==> src/rtl/cpu_od_pkg.sv <==
// Shared types and encodings for the multi-cycle RV32I control path.
// Used by the control FSM and the ALU-op decoder.
package cpu_od_pkg;

  typedef enum logic [3:0] {
    S_IDLE,
    S_FETCH,
    S_DECODE,
    S_EXEC,
    S_BRANCH,
    S_JUMP,
    S_MEM,
    S_WB,
    S_TRAP
  } state_e;

  localparam logic [3:0] ALU_ADD  = 4'd0;
  localparam logic [3:0] ALU_SUB  = 4'd1;
  localparam logic [3:0] ALU_SLL  = 4'd2;
  localparam logic [3:0] ALU_SLT  = 4'd3;
  localparam logic [3:0] ALU_SLTU = 4'd4;
  localparam logic [3:0] ALU_XOR  = 4'd5;
  localparam logic [3:0] ALU_SRL  = 4'd6;
  localparam logic [3:0] ALU_SRA  = 4'd7;
  localparam logic [3:0] ALU_OR   = 4'd8;
  localparam logic [3:0] ALU_AND  = 4'd9;

  localparam logic [6:0] OP_R      = 7'b0110011;
  localparam logic [6:0] OP_I      = 7'b0010011;
  localparam logic [6:0] OP_LOAD   = 7'b0000011;
  localparam logic [6:0] OP_STORE  = 7'b0100011;
  localparam logic [6:0] OP_BRANCH = 7'b1100011;
  localparam logic [6:0] OP_JAL    = 7'b1101111;
  localparam logic [6:0] OP_JALR   = 7'b1100111;
  localparam logic [6:0] OP_LUI    = 7'b0110111;
  localparam logic [6:0] OP_AUIPC  = 7'b0010111;

  localparam logic [1:0] WD_ALU = 2'd0;
  localparam logic [1:0] WD_MEM = 2'd1;
  localparam logic [1:0] WD_PC4 = 2'd2;
  localparam logic [1:0] WD_IMM = 2'd3;

  localparam logic [1:0] PC_PLUS4 = 2'd0;
  localparam logic [1:0] PC_IMM   = 2'd1;
  localparam logic [1:0] PC_ALU   = 2'd2;

  // BGE/BGEU test the SLT/SLTU result for zero, i.e. "not less than".
  function automatic logic branch_taken(input logic [2:0] funct3, input logic zero);
    case (funct3)
      3'b000, 3'b101, 3'b111: return zero;
      3'b001, 3'b100, 3'b110: return !zero;
      default:                return 1'b0;
    endcase
  endfunction

endpackage

==> src/rtl/mc_alu_dec.sv <==
// Combinational ALU operation decode from the instruction fields.
// Shared between the multi-cycle control FSM and the pipelined core.
module mc_alu_dec
  import cpu_od_pkg::*;
#(
  parameter int ALU_OP_W = 4
) (
  input  logic [6:0]          opcode,
  input  logic [2:0]          funct3,
  input  logic [6:0]          funct7,
  output logic [ALU_OP_W-1:0] alu_op
);

  logic [3:0] op;
  logic       alt;
  logic       unused_funct7;

  assign unused_funct7 = ^{funct7[6], funct7[4:0]};

  always_comb begin
    op  = ALU_ADD;
    alt = 1'b0;
    case (opcode)
      OP_R, OP_I: begin
        // For immediates bit 30 is immediate data except on the shift-right encoding.
        alt = funct7[5] && ((opcode == OP_R) || (funct3 == 3'b101));
        case (funct3)
          3'b000:  op = alt ? ALU_SUB : ALU_ADD;
          3'b001:  op = ALU_SLL;
          3'b010:  op = ALU_SLT;
          3'b011:  op = ALU_SLTU;
          3'b100:  op = ALU_XOR;
          3'b101:  op = alt ? ALU_SRA : ALU_SRL;
          3'b110:  op = ALU_OR;
          default: op = ALU_AND;
        endcase
      end
      OP_BRANCH: begin
        case (funct3[2:1])
          2'b00:   op = ALU_SUB;
          2'b10:   op = ALU_SLT;
          2'b11:   op = ALU_SLTU;
          default: op = ALU_ADD;
        endcase
      end
      default: op = ALU_ADD;
    endcase
  end

  assign alu_op = ALU_OP_W'(op);

endmodule

==> src/rtl/mc_ctrl_fsm.sv <==
// Multi-cycle RV32I control FSM: sequences fetch/decode/execute/memory/writeback
// and drives datapath selects and write enables, with memory-wait timeout and trap.
module mc_ctrl_fsm
  import cpu_od_pkg::*;
#(
  parameter int ALU_OP_W    = 4,
  parameter int MEM_TIMEOUT = 15,
  parameter bit TRAP_EN     = 1'b1
) (
  input  logic                clk,
  input  logic                rst_n,
  input  logic [6:0]          opcode,
  input  logic [2:0]          funct3,
  input  logic [6:0]          funct7,
  input  logic                alu_zero,
  input  logic                mem_ready,
  output logic [ALU_OP_W-1:0] alu_op,
  output logic                rs2_imm_s,
  output logic                alu_a_s,
  output logic [1:0]          w_data_s,
  output logic [1:0]          pc_src,
  output logic                reg_write,
  output logic                ir_write,
  output logic                pc_write,
  output logic                mem_read,
  output logic                mem_write,
  output logic                trap,
  output logic                bus_err
);

  localparam int CNT_W = (MEM_TIMEOUT < 1) ? 1 : $clog2(MEM_TIMEOUT + 1);

  state_e              state_q, state_d;
  logic [CNT_W-1:0]    tmo_cnt_q, tmo_cnt_d;
  logic                bus_err_q, bus_err_d;
  logic [ALU_OP_W-1:0] dec_alu_op;
  logic                mem_state, tmo_expired, tmo_inc;
  logic                is_r, is_load, is_store, is_lui, is_auipc, is_jalr;

  mc_alu_dec #(.ALU_OP_W(ALU_OP_W)) u_alu_dec (
    .opcode (opcode),
    .funct3 (funct3),
    .funct7 (funct7),
    .alu_op (dec_alu_op)
  );

  assign is_r     = (opcode == OP_R);
  assign is_load  = (opcode == OP_LOAD);
  assign is_store = (opcode == OP_STORE);
  assign is_lui   = (opcode == OP_LUI);
  assign is_auipc = (opcode == OP_AUIPC);
  assign is_jalr  = (opcode == OP_JALR);

  // Counter saturates at MEM_TIMEOUT; the cycle spent there is the abandon cycle.
  assign mem_state   = (state_q == S_FETCH) || (state_q == S_MEM);
  assign tmo_expired = (MEM_TIMEOUT != 0) && mem_state && (tmo_cnt_q == CNT_W'(MEM_TIMEOUT));
  assign tmo_inc     = (MEM_TIMEOUT != 0) && mem_state && !mem_ready && !tmo_expired;

  always_comb begin
    tmo_cnt_d = '0;
    if (tmo_inc) tmo_cnt_d = tmo_cnt_q + CNT_W'(1);
    bus_err_d = bus_err_q | (tmo_inc && (tmo_cnt_d == CNT_W'(MEM_TIMEOUT)));
  end

  always_comb begin
    state_d   = state_q;
    alu_op    = ALU_OP_W'(ALU_ADD);
    rs2_imm_s = 1'b0;
    alu_a_s   = 1'b0;
    w_data_s  = WD_ALU;
    pc_src    = PC_PLUS4;
    reg_write = 1'b0;
    ir_write  = 1'b0;
    pc_write  = 1'b0;
    mem_read  = 1'b0;
    mem_write = 1'b0;
    trap      = 1'b0;
    unique case (state_q)
      S_IDLE: state_d = S_FETCH;
      S_FETCH: begin
        if (tmo_expired) begin
          state_d = TRAP_EN ? S_TRAP : S_FETCH;
        end else begin
          mem_read  = 1'b1;
          alu_a_s   = 1'b1;
          rs2_imm_s = 1'b1;
          if (mem_ready) begin
            ir_write = 1'b1;
            pc_write = 1'b1;
            state_d  = S_DECODE;
          end
        end
      end
      S_DECODE: begin
        case (opcode)
          OP_R, OP_I, OP_LOAD, OP_STORE, OP_LUI, OP_AUIPC: state_d = S_EXEC;
          OP_BRANCH:                                       state_d = S_BRANCH;
          OP_JAL, OP_JALR:                                 state_d = S_JUMP;
          default: state_d = TRAP_EN ? S_TRAP : S_FETCH;
        endcase
      end
      S_EXEC: begin
        alu_op    = dec_alu_op;
        rs2_imm_s = !is_r;
        alu_a_s   = is_auipc;
        w_data_s  = is_lui ? WD_IMM : WD_ALU;
        state_d   = (is_load || is_store) ? S_MEM : S_WB;
      end
      S_BRANCH: begin
        alu_op = dec_alu_op;
        if (branch_taken(funct3, alu_zero)) begin
          pc_write = 1'b1;
          pc_src   = PC_IMM;
        end
        state_d = S_FETCH;
      end
      S_JUMP: begin
        reg_write = 1'b1;
        w_data_s  = WD_PC4;
        pc_write  = 1'b1;
        pc_src    = is_jalr ? PC_ALU : PC_IMM;
        rs2_imm_s = is_jalr;
        state_d   = S_FETCH;
      end
      S_MEM: begin
        if (tmo_expired) begin
          state_d = TRAP_EN ? S_TRAP : S_FETCH;
        end else begin
          rs2_imm_s = 1'b1;
          if (is_load) begin
            mem_read  = 1'b1;
            w_data_s  = WD_MEM;
            reg_write = mem_ready;
          end else begin
            mem_write = 1'b1;
          end
          if (mem_ready) state_d = S_FETCH;
        end
      end
      S_WB: begin
        alu_op    = dec_alu_op;
        rs2_imm_s = !is_r;
        alu_a_s   = is_auipc;
        w_data_s  = is_lui ? WD_IMM : WD_ALU;
        reg_write = 1'b1;
        state_d   = S_FETCH;
      end
      S_TRAP:  trap = 1'b1;
      default: state_d = S_IDLE;
    endcase
  end

  always_ff @(posedge clk or negedge rst_n) begin
    if (!rst_n) begin
      state_q   <= S_IDLE;
      tmo_cnt_q <= '0;
      bus_err_q <= 1'b0;
    end else begin
      state_q   <= state_d;
      tmo_cnt_q <= tmo_cnt_d;
      bus_err_q <= bus_err_d;
    end
  end

  assign bus_err = bus_err_q;

endmodule

==> config.mk <==
export PLATFORM = asap7
export DESIGN_NAME = mc_ctrl_fsm
export DESIGN_NICKNAME = d
export VERILOG_FILES = /design/src/rtl/cpu_od_pkg.sv /design/src/rtl/mc_alu_dec.sv /design/src/rtl/mc_ctrl_fsm.sv
export SDC_FILE = /design/constraint.sdc
export NUM_CORES = 1
export LEC_CHECK = 0
export ABC_AREA = 1
export BUFFER_PORTS_ARGS = -buffer_cell BUFx2_ASAP7_75t_R
export CAP_MARGIN = 20
export CORE_MARGIN = 2.5
export CORE_UTILIZATION = 45
export CORNER = WC
export CTS_CLUSTER_DIAMETER = 50
export DETAILED_ROUTE_END_ITERATION = 8
export PLACE_DENSITY = 0.72
export SLEW_MARGIN = 25
export SYNTH_ARGS = -nofsm -noshare
export SYNTH_HDL_FRONTEND = slang
export SYNTH_SLANG_ARGS = --single-unit
==> constraint.sdc <==
# times in ps, capacitances in fF
create_clock -name clk -period 490 [get_ports clk]
set_clock_uncertainty 20 [all_clocks]
set_input_delay 24.5 -clock clk [delete_from_list [all_inputs] [get_ports clk]]
set_output_delay 24.5 -clock clk [all_outputs]
set_load 5 [all_outputs]
==> impl_metrics.toml, run 1 <==
[logic_synthesis]
netlist_area_um2 = 17.0
yosysTopAreaCellShare = 0.201
synthTopCellsByArea = "DFFASRHQNx1 (20%), NAND2x1 (15%), NOR2x1 (11%)"
async_flop_share = 1.00
synthFlopType = "DFFASRHQNx1"
yosysSeqAreaShare = 0.201
yosysMostFrequentCell = "NAND2x1"
avgSynthCellArea_um2 = 0.105
yosysWarningCount = 1
yosys_register_bits = 9
synth_cells = 161
ys_types = 25
synth_top_cells_by_count = "NAND2x1 (30), INVx1 (27), NOR2x1 (21)"
synth_top_cell_by_area = "DFFASRHQNx1"

[worst_setup_path]
crit_chain = "INVx4 -> AND3x1 -> INVx1 -> OR4x1 -> NAND2x1 -> BUFx2"
arrival_ps = 426
cp_data_required_time_ps = 446
crit_path_start = "state_q[0]"
max_stage_delay_ps = 116
r2r_cells = 8
crit_family = "simple AND/OR/NAND/NOR gates"
timing.rr.start = "state_q[2]"
crit_path_start_kind = "flop"
worst-path-max-fanout = 6
slowest_stage = "DFFASRHQNx1"
rr_endpoint = "tmo_cnt_q[1]"
rrSetupSlack_ps = 85
endpoint_kind = "output port"
crit_buf_inv = 3
critPathKind = "reg -> out"

[clock_tree]
cts_sinks = 9
cts_buffer_depth = 2
clk_latency_ps = 57
path_clk_slew_ps = 27
cts_made_buffers = 3
cts_max_level = 1
cts_tree = "built"
root_buffer = "BUFx2"

[timing]
worst_slew_pin_slew_ps = 115
relSlewSlack = 0.641
holdWs_ps = 12.4
hold_viol = 0
final-setup-viol-count = 0
drv_slew = 0
rsz0062_at_grt = "no"
fmax_mhz = 2120
period_share = 0.961
fin_setup_tns_ps = 0
min_period_ps = 471

[flow_run]
maxCapViolCount = 0

[floorplan]
core.rowCount = 21
die_w_um = 11.1
io_pins = 38
die_h_um = 11.1
core_area_um2 = 34.3
dieArea_um2 = 124
initial_core_util = 0.494

[power]
power.leakage_uw = 0.239
power_density_nw_per_um2 = 6590
vdd_drop_max_uv = 1600

[global_routing]
grt_overflow = 0
track_usage = 0.0366
grt_pass1_vias = 1294
grt_pass1_wl_um = 592
grt_max_degree = 10

[final_layout]
antennaDiodeCount = 0
nets = 235
area_growth_pct = 28.5
fillers = 203
design_area_um2 = 21.8
drive_above_1_share = 0.333

[drt]
wl_per_cell_um = 1.50
vias = 1390
drcViolationCount = 0
antenna_left = 0
dr.pass1.iters = 2
vias_per_cell = 5.45
drt-initial-drc-count = 22
drt_wl_total_um = 383

[run_status]
status = "completed"

[placement]
placed_cell_area_um2 = 20.8
gp_congestion = 0.498
dp_hpwl_um = 343
io_buffer_count = 31

[worst_hold_path]
min_path_type = "in -> async"
-- placed cells by master, fill, tap and decap left out, drive strengths merged, types with 2 or more instances in the layout --
cell | Yosys | layout
AND2 | 3 | 3
NOR2 | 25 | 25
AOI21 | 11 | 11
AO21 | 6 | 6
NAND3 | 2 | 2
DFFASRHQN | 9 | 9
INV | 33 | 33
TIEHI | 1 | 9
OA21 | 4 | 4
AND3 | 12 | 12
NAND2 | 36 | 36
OR3 | 4 | 4
BUF | 1 | 45
OAI21 | 7 | 7
-- worst max path at each step --
stage / end / slack, ps / cells after the start
2_1_floorplan: pc_write / 85 / 6
3_3_place_gp: w_data_s[0] / 66 / 6
3_5_place_dp: w_data_s[0] / 63 / 6
4_1_cts: pc_write / 5 / 7
5_1_grt: w_data_s[0] / 0.5 / 6
6_report: w_data_s[0] / 19 / 6
-- tightest hold or removal path: stages --
cell	delay [ps]
BUFx2	19
BUFx2	23
BUFx2	23
BUFx2	43
-- sequential cells by signal, summed over array words and instances, names as in the netlist --
register	count
bus_err	1
state_q	4
tmo_cnt_q	4
-- repair_timing --
action | 4_1_cts | 5_1_grt
setup buffers | 2 | 4
hold endpoints to repair | 9 | 0
gates resized for setup | 0 | 1
hold buffers | 3 | 0
setup endpoints to repair | 1 | 3
-- per-layer routing --
metal	part of all wire	wire, um	global-route usage	vias to the layer above
M6	0	0	0	0
M4	0.081	31	0.0162	19
M2	0.42	159	0.0809	707
M3	0.45	173	0.0711	66
M1	-	-	-	598
M5	0.050	19	0.00861	0
M7	0	0	0	-
-- layout make-up --
type	count	area (um2)	area share
multi-input combinational	117	11.8	0.543
sequential	9	3.41	0.157
timing repair buffer	41	3.02	0.139
inverter	33	1.62	0.0743
tap	42	1.22	0.0562
tie	9	0.394	0.0181
clock buffer	4	0.292	0.0134
-- metrics by stage --
| step | total power [uW] | cells | util | setup WS (ps) |
|---|---|---|---|---|
| after global placement | 125 | 242 | 0.606 | 65.6 |
| after global routing | 150 | 255 | 0.635 | 0.454 |
| after floorplan | 108 | 169 | - | 85.4 |
| after detailed placement | 126 | 242 | 0.606 | 63.0 |
| after CTS | 141 | 251 | 0.626 | 4.59 |
| final | 144 | 255 | 0.635 | 19.2 |
-- power by group --
part / internal (uW) / switching [uW] / leakage (uW)
clock network: 6.41 / 5.71 / 0.00377
registers: 19.5 / 5.73 / 0.0190
logic: 39.4 / 66.6 / 0.216
total: 65.3 / 78.1 / 0.239
-- kinds of logic (layout without fill, tap and decap cells) --
family | after synthesis | count (layout) | share of synthesized area
AO/OA/AOI/OAI | 30 | 30 | 0.194
other | 1 | 9 | 0.00258
buffers and inverters | 34 | 78 | 0.0997
AND/OR/NAND/NOR | 86 | 86 | 0.493
XOR/XNOR | 1 | 1 | 0.00946
flip-flops | 9 | 9 | 0.201
No activity file was read; power rests on OpenSTA's default activity.
==> run 2: changes to the inputs <==
--- a/config.mk
+++ b/config.mk
@@ -9,11 +9,11 @@
 export BUFFER_PORTS_ARGS = -buffer_cell BUFx2_ASAP7_75t_R
 export CAP_MARGIN = 20
 export CORE_MARGIN = 2.5
-export CORE_UTILIZATION = 45
+export CORE_UTILIZATION = 53
 export CORNER = WC
 export CTS_CLUSTER_DIAMETER = 50
 export DETAILED_ROUTE_END_ITERATION = 8
-export PLACE_DENSITY = 0.72
+export PLACE_DENSITY = 0.83
 export SLEW_MARGIN = 25
 export SYNTH_ARGS = -nofsm -noshare
 export SYNTH_HDL_FRONTEND = slang
==> run 2 against run 1 <==
Via count is 1.9% higher. Clock power hardly changed. Critical endpoint unchanged. Critical path depth stayed put. Utilization is 7.8 points higher. Highest routed layer unchanged. Routed wire length is 4.2% higher. Sequential power is 2% lower.
==> impl_metrics.toml, run 2 (synthesis results as in run 1) <==
[placement]
gp_congestion = 0.503
io_buffer_count = 31
dp_hpwl_um = 349
numPlacedInstances = 240

[timing]
fin_setup_tns_ps = 0
fmax_mhz = 2120
worst_slew_pin_slew_ps = 117
period_share = 0.962
relSlewSlack = 0.633
drv_slew = 0
hold_viol = 0
holdWs_ps = 16.4
rsz0062_at_grt = "no"
final-setup-viol-count = 0
min_period_ps = 472

[final_layout]
drive_above_1_share = 0.327
nets = 233
fillers = 169
mostFrequentLayoutCell = "BUFx2"
regArea_um2 = 3.41
multiInputGateArea_um2 = 11.8
layout_common_cells = "BUFx2 (41), NAND2x1 (30), INVx1 (27)"
antennaDiodeCount = 0
final_cells = 251
area_growth_pct = 27.6

[floorplan]
die_w_um = 10.7
core_area_um2 = 30.3
core.rowCount = 20
dieArea_um2 = 114
initial_core_util = 0.559
die_h_um = 10.7
io_pins = 38

[flow_run]
maxCapViolCount = 0

[clock_tree]
cts_tree = "built"
root_buffer = "BUFx2"
clk_latency_ps = 57
path_clk_slew_ps = 26
cts_made_buffers = 3
cts_buffer_depth = 2
cts_max_level = 1
cts_sinks = 9

[global_routing]
grt_pass1_vias = 1388
grt_pass1_wl_um = 652
track_usage = 0.0437
grt_max_degree = 10
grt_overflow = 0

[drt]
vias_per_cell = 5.65
dr.pass1.iters = 3
vias = 1417
drcViolationCount = 0
wl_per_cell_um = 1.59
antenna_left = 0
drt_wl_total_um = 399
drt-initial-drc-count = 7

[worst_setup_path]
slowest_stage = "DFFASRHQNx1"
worst-path-max-fanout = 5
crit_path_start_kind = "flop"
endpoint_kind = "output port"
crit_chain = "INVx2 -> AND3x1 -> INVx1 -> OR4x1 -> NAND2x1 -> BUFx2"
critPathKind = "reg -> out"
crit_family = "simple AND/OR/NAND/NOR gates"
crit_buf_inv = 3
arrival_ps = 427
max_stage_delay_ps = 121
cp_data_required_time_ps = 446

[worst_hold_path]
min_path_type = "in -> async"

[power]
power_density_nw_per_um2 = 6630
power.leakage_uw = 0.238
post-layout-total-power_uw = 143
vdd_drop_max_uv = 4730

[run_status]
status = "completed"
==> run 2: power breakdown <==
| group | internal (uW) | total, uW | switching [uW] | leakage, uW |
|---|---|---|---|---|
| combinational | 39.0 | 107 | 67.4 | 0.215 |
| sequential | 19.5 | 24.8 | 5.25 | 0.0190 |
| clock | 6.40 | 12.0 | 5.55 | 0.00377 |
==> run 2: timing repair <==
item / in CTS / in global routing
hold buffers: 3 / 0
gates resized for setup: 0 / 1
setup buffers: 2 / 2
pin swaps: 0 / 0
endpoints found under the hold margin: 9 / 0
setup endpoints to repair: 2 / 3
==> run 2: worst register-to-register path, stage by stage, from the launching register on <==
cell         delay, ps
DFFASRHQNx1        137
INVx4               32
NAND2x2             28
NOR2x2              23
NOR2x2              23
NOR2x2              27
NAND2x2             24
INVx4               26
AND3x1              42
==> run 2: metal layers <==
metal / part of all wire / routed length [um] / GRT usage
M5: 0.065 / 26 / 0.0137
M6: 0 / 0 / 0
M3: 0.47 / 186 / 0.0855
M2: 0.36 / 144 / 0.0934
M7: 0 / 0 / 0
M4: 0.10 / 41 / 0.0200
==> run 2: final timing paths <==
kind	slack, ps	start	depth (start not counted)	end
max	18	state_q[1]	6	w_data_s[0]
min	16	rst_n	4	tmo_cnt_q[3]
max reg2reg	82	state_q[2]	8	tmo_cnt_q[2]
min reg2reg	61	bus_err	1	bus_err
max in group asynchronous	411	rst_n	4	state_q[0]
min in group clk	17	opcode[4]	5	state_q[0]
==> run 2: layout make-up <==
cell class | count | share of cell area
well taps | 40 | 0.0539
repair buffers | 39 | 0.135
multi-input cells | 117 | 0.546
inverters | 33 | 0.0748
clock buffers | 4 | 0.0135
tie cells | 9 | 0.0182
flip-flops and latches | 9 | 0.158
==> run 2: per-stage QoR <==
stage          setup WS, ps   util  area, um2
3_5_place_dp           62.6  0.684       20.7
2_1_floorplan          85.4      -       17.3
6_report               18.4  0.713       21.6
5_1_grt               0.658  0.713       21.6
4_1_cts                7.19  0.708       21.5
3_3_place_gp           66.8  0.684       20.7
==> run 3: changes to the inputs <==
--- a/config.mk
+++ b/config.mk
@@ -5,11 +5,10 @@
 export SDC_FILE = /design/constraint.sdc
 export NUM_CORES = 1
 export LEC_CHECK = 0
-export ABC_AREA = 1
 export BUFFER_PORTS_ARGS = -buffer_cell BUFx2_ASAP7_75t_R
 export CAP_MARGIN = 20
 export CORE_MARGIN = 2.5
-export CORE_UTILIZATION = 53
+export CORE_UTILIZATION = 52
 export CORNER = WC
 export CTS_CLUSTER_DIAMETER = 50
 export DETAILED_ROUTE_END_ITERATION = 8
==> run 3 against run 2 <==
Synthesized area down 12%. Synthesized cell count down 20%. Utilization down 1.5 points. Critical path depth down 1. Die area down 5.7%. Setup slack worse by 8.1 ps. Sequential cell count unchanged. First-iteration DRC count rose to 4.6 times the previous value. Worst hold slack worse by 4.2 ps. Fmax down 1.7%. Largest power group unchanged. Highest routed layer unchanged.
==> impl_metrics.toml, run 3 <==
[worst_setup_path]
max_stage_delay_ps = 111
slowest_stage = "DFFASRHQNx1"
crit_end = "rs2_imm_s"
cp_data_required_time_ps = 446
r2r_cells = 5
timing.rr.start = "state_q[2]"
crit_path_start = "tmo_cnt_q[1]"
arrival_ps = 435
crit_path_start_kind = "flop"
crit_buf_inv = 1
crit_chain = "OR3x1 -> OR2x6 -> AND5x1 -> OR4x1 -> BUFx2"
critPathKind = "reg -> out"
worst-path-max-fanout = 6
endpoint_kind = "output port"
rrSetupSlack_ps = 68
crit_family = "simple AND/OR/NAND/NOR gates"
critical_path_depth = 5
rr_endpoint = "state_q[2]"

[final_layout]
area_growth_pct = 27.3
design_area_um2 = 19.0
mostFrequentLayoutCell = "BUFx2"
drive_above_1_share = 0.448
antennaDiodeCount = 0
layout_common_cells = "BUFx2 (42), INVx1 (14), OA21x2 (12)"
nets = 194

[timing]
fin_setup_tns_ps = 0
min_period_ps = 480
rsz0062_at_grt = "no"
drv_slew = 0
period_share = 0.979
fmax_mhz = 2080
worst_slew_pin_slew_ps = 123
hold_viol = 0
final-setup-viol-count = 0
relSlewSlack = 0.617

[floorplan]
die_h_um = 10.4
dieArea_um2 = 107
core.rowCount = 19
initial_core_util = 0.548
core_area_um2 = 27.1
io_pins = 38
die_w_um = 10.4

[logic_synthesis]
synthFlopType = "DFFASRHQNx1"
yosysWarningCount = 1
synth_top_cell_by_area = "DFFASRHQNx1"
synthAdderAreaFrac = 0
yosysSeqAreaShare = 0.229
netlist_area_um2 = 14.9
yosysMostFrequentCell = "INVx1"
synth_top_cells_by_count = "INVx1 (14), OA21x2 (12), AND3x1 (10), NAND2x1 (10)"
yosysTopAreaCellShare = 0.229
ys_types = 32
synth_cells = 128
yosys_register_bits = 9
synth_xor_area_frac = 0.0215
synth_compound_area_frac = 0.230
synthTopCellsByArea = "DFFASRHQNx1 (23%), OA21x2 (8.2%), AND3x1 (5.9%)"
yosys.area_share.simple = 0.445
async_flop_share = 1.00
synth_comb_area_leader = "simple AND/OR/NAND/NOR gates"
avgSynthCellArea_um2 = 0.116

[drt]
wl_per_cell_um = 1.72
drt-initial-drc-count = 32
drcViolationCount = 0
m3_length_um = 179
dr_wl_m4_um = 35
drt_wl_total_um = 361
dr.pass1.iters = 4
antenna_left = 0
wl_m2_um = 129
vias_per_cell = 6.52
vias = 1370

[placement]
placed_cell_area_um2 = 18.4
io_buffer_count = 31
dp_hpwl_um = 315
gp_congestion = 0.507

[clock_tree]
cts_max_level = 1
clk_latency_ps = 56
path_clk_slew_ps = 27
cts_tree = "built"
cts_buffer_depth = 2
root_buffer = "BUFx2"
cts_sinks = 9
cts_made_buffers = 3
cts_resized = 0

[run_status]
status = "completed"

[power]
power_density_nw_per_um2 = 6560
power.leakage_uw = 0.218
vdd_drop_max_uv = 4830

[worst_hold_path]
min_path_type = "in -> async"

[global_routing]
track_usage = 0.0400
grt_pass1_vias = 1251
grt_pass1_wl_um = 587
grt_overflow = 0
grt_max_degree = 12

[flow_run]
maxCapViolCount = 0
==> run 3: per-stage QoR <==
step	utilization	power (uW)	instances	hold WS, ps	worst slack [ps]
detailed placement	0.677	113	202	9.36	71.0
global route	0.698	130	210	12.5	0.521
CTS	0.695	125	209	12.3	6.12
finish	0.698	124	210	12.2	10.3
floorplan	-	96.6	136	-23.7	87.2
global placement	0.677	111	202	8.99	73.5
==> run 3: layout make-up <==
type | count | area, um2
clock buffers | 4 | 0.292
fillers | 170 | 8.19
inverters | 14 | 0.612
multi-input cells | 98 | 10.4
flip-flops and latches | 9 | 3.41
well taps | 38 | 1.11
tie cells | 9 | 0.394
repair buffers | 38 | 2.77
==> run 3: worst min path at each step <==
stage	startpoint	end	cells past startpoint
2_1_floorplan	rst_n	bus_err	0
3_3_place_gp	rst_n	bus_err	1
3_5_place_dp	rst_n	bus_err	1
4_1_cts	rst_n	bus_err	4
5_1_grt	rst_n	bus_err	4
6_report	rst_n	bus_err	4
==> run 3: metal layers <==
layer,global-route usage,up-vias,share of wire
M6,0,0,0
M1,-,540,-
M4,0.0166,19,0.097
M7,0,-,0
M2,0.0841,735,0.36
M3,0.0798,76,0.50
M5,0.0130,0,0.047
==> run 3: what timing repair did <==
item | in CTS | in global routing
endpoints found under the setup margin | 0 | 1
setup buffers | 0 | 1
hold buffers | 3 | 0
hold endpoints to repair | 9 | 0
==> run 3: report_power, final <==
group	switching [uW]	internal [uW]
Combinational	49.2	38.2
Clock	5.42	6.40
Sequential	6.09	18.8
Total	60.7	63.4
==> run 3: kinds of logic after synthesis <==
| group | after synthesis |
|---|---|
| compound gates | 29 |
| xor+xnor | 2 |
| buf+inv | 20 |
| flops | 9 |
| other cells | 1 |
| simple gates | 67 |
==> run 3: worst reg2reg max path, stage delays in order (launching register included) <==
cell and delay, ps:
DFFASRHQNx1 122, INVx1 50, OR3x1 58, AO21x1 55, NOR2x2 38, AO221x2 55
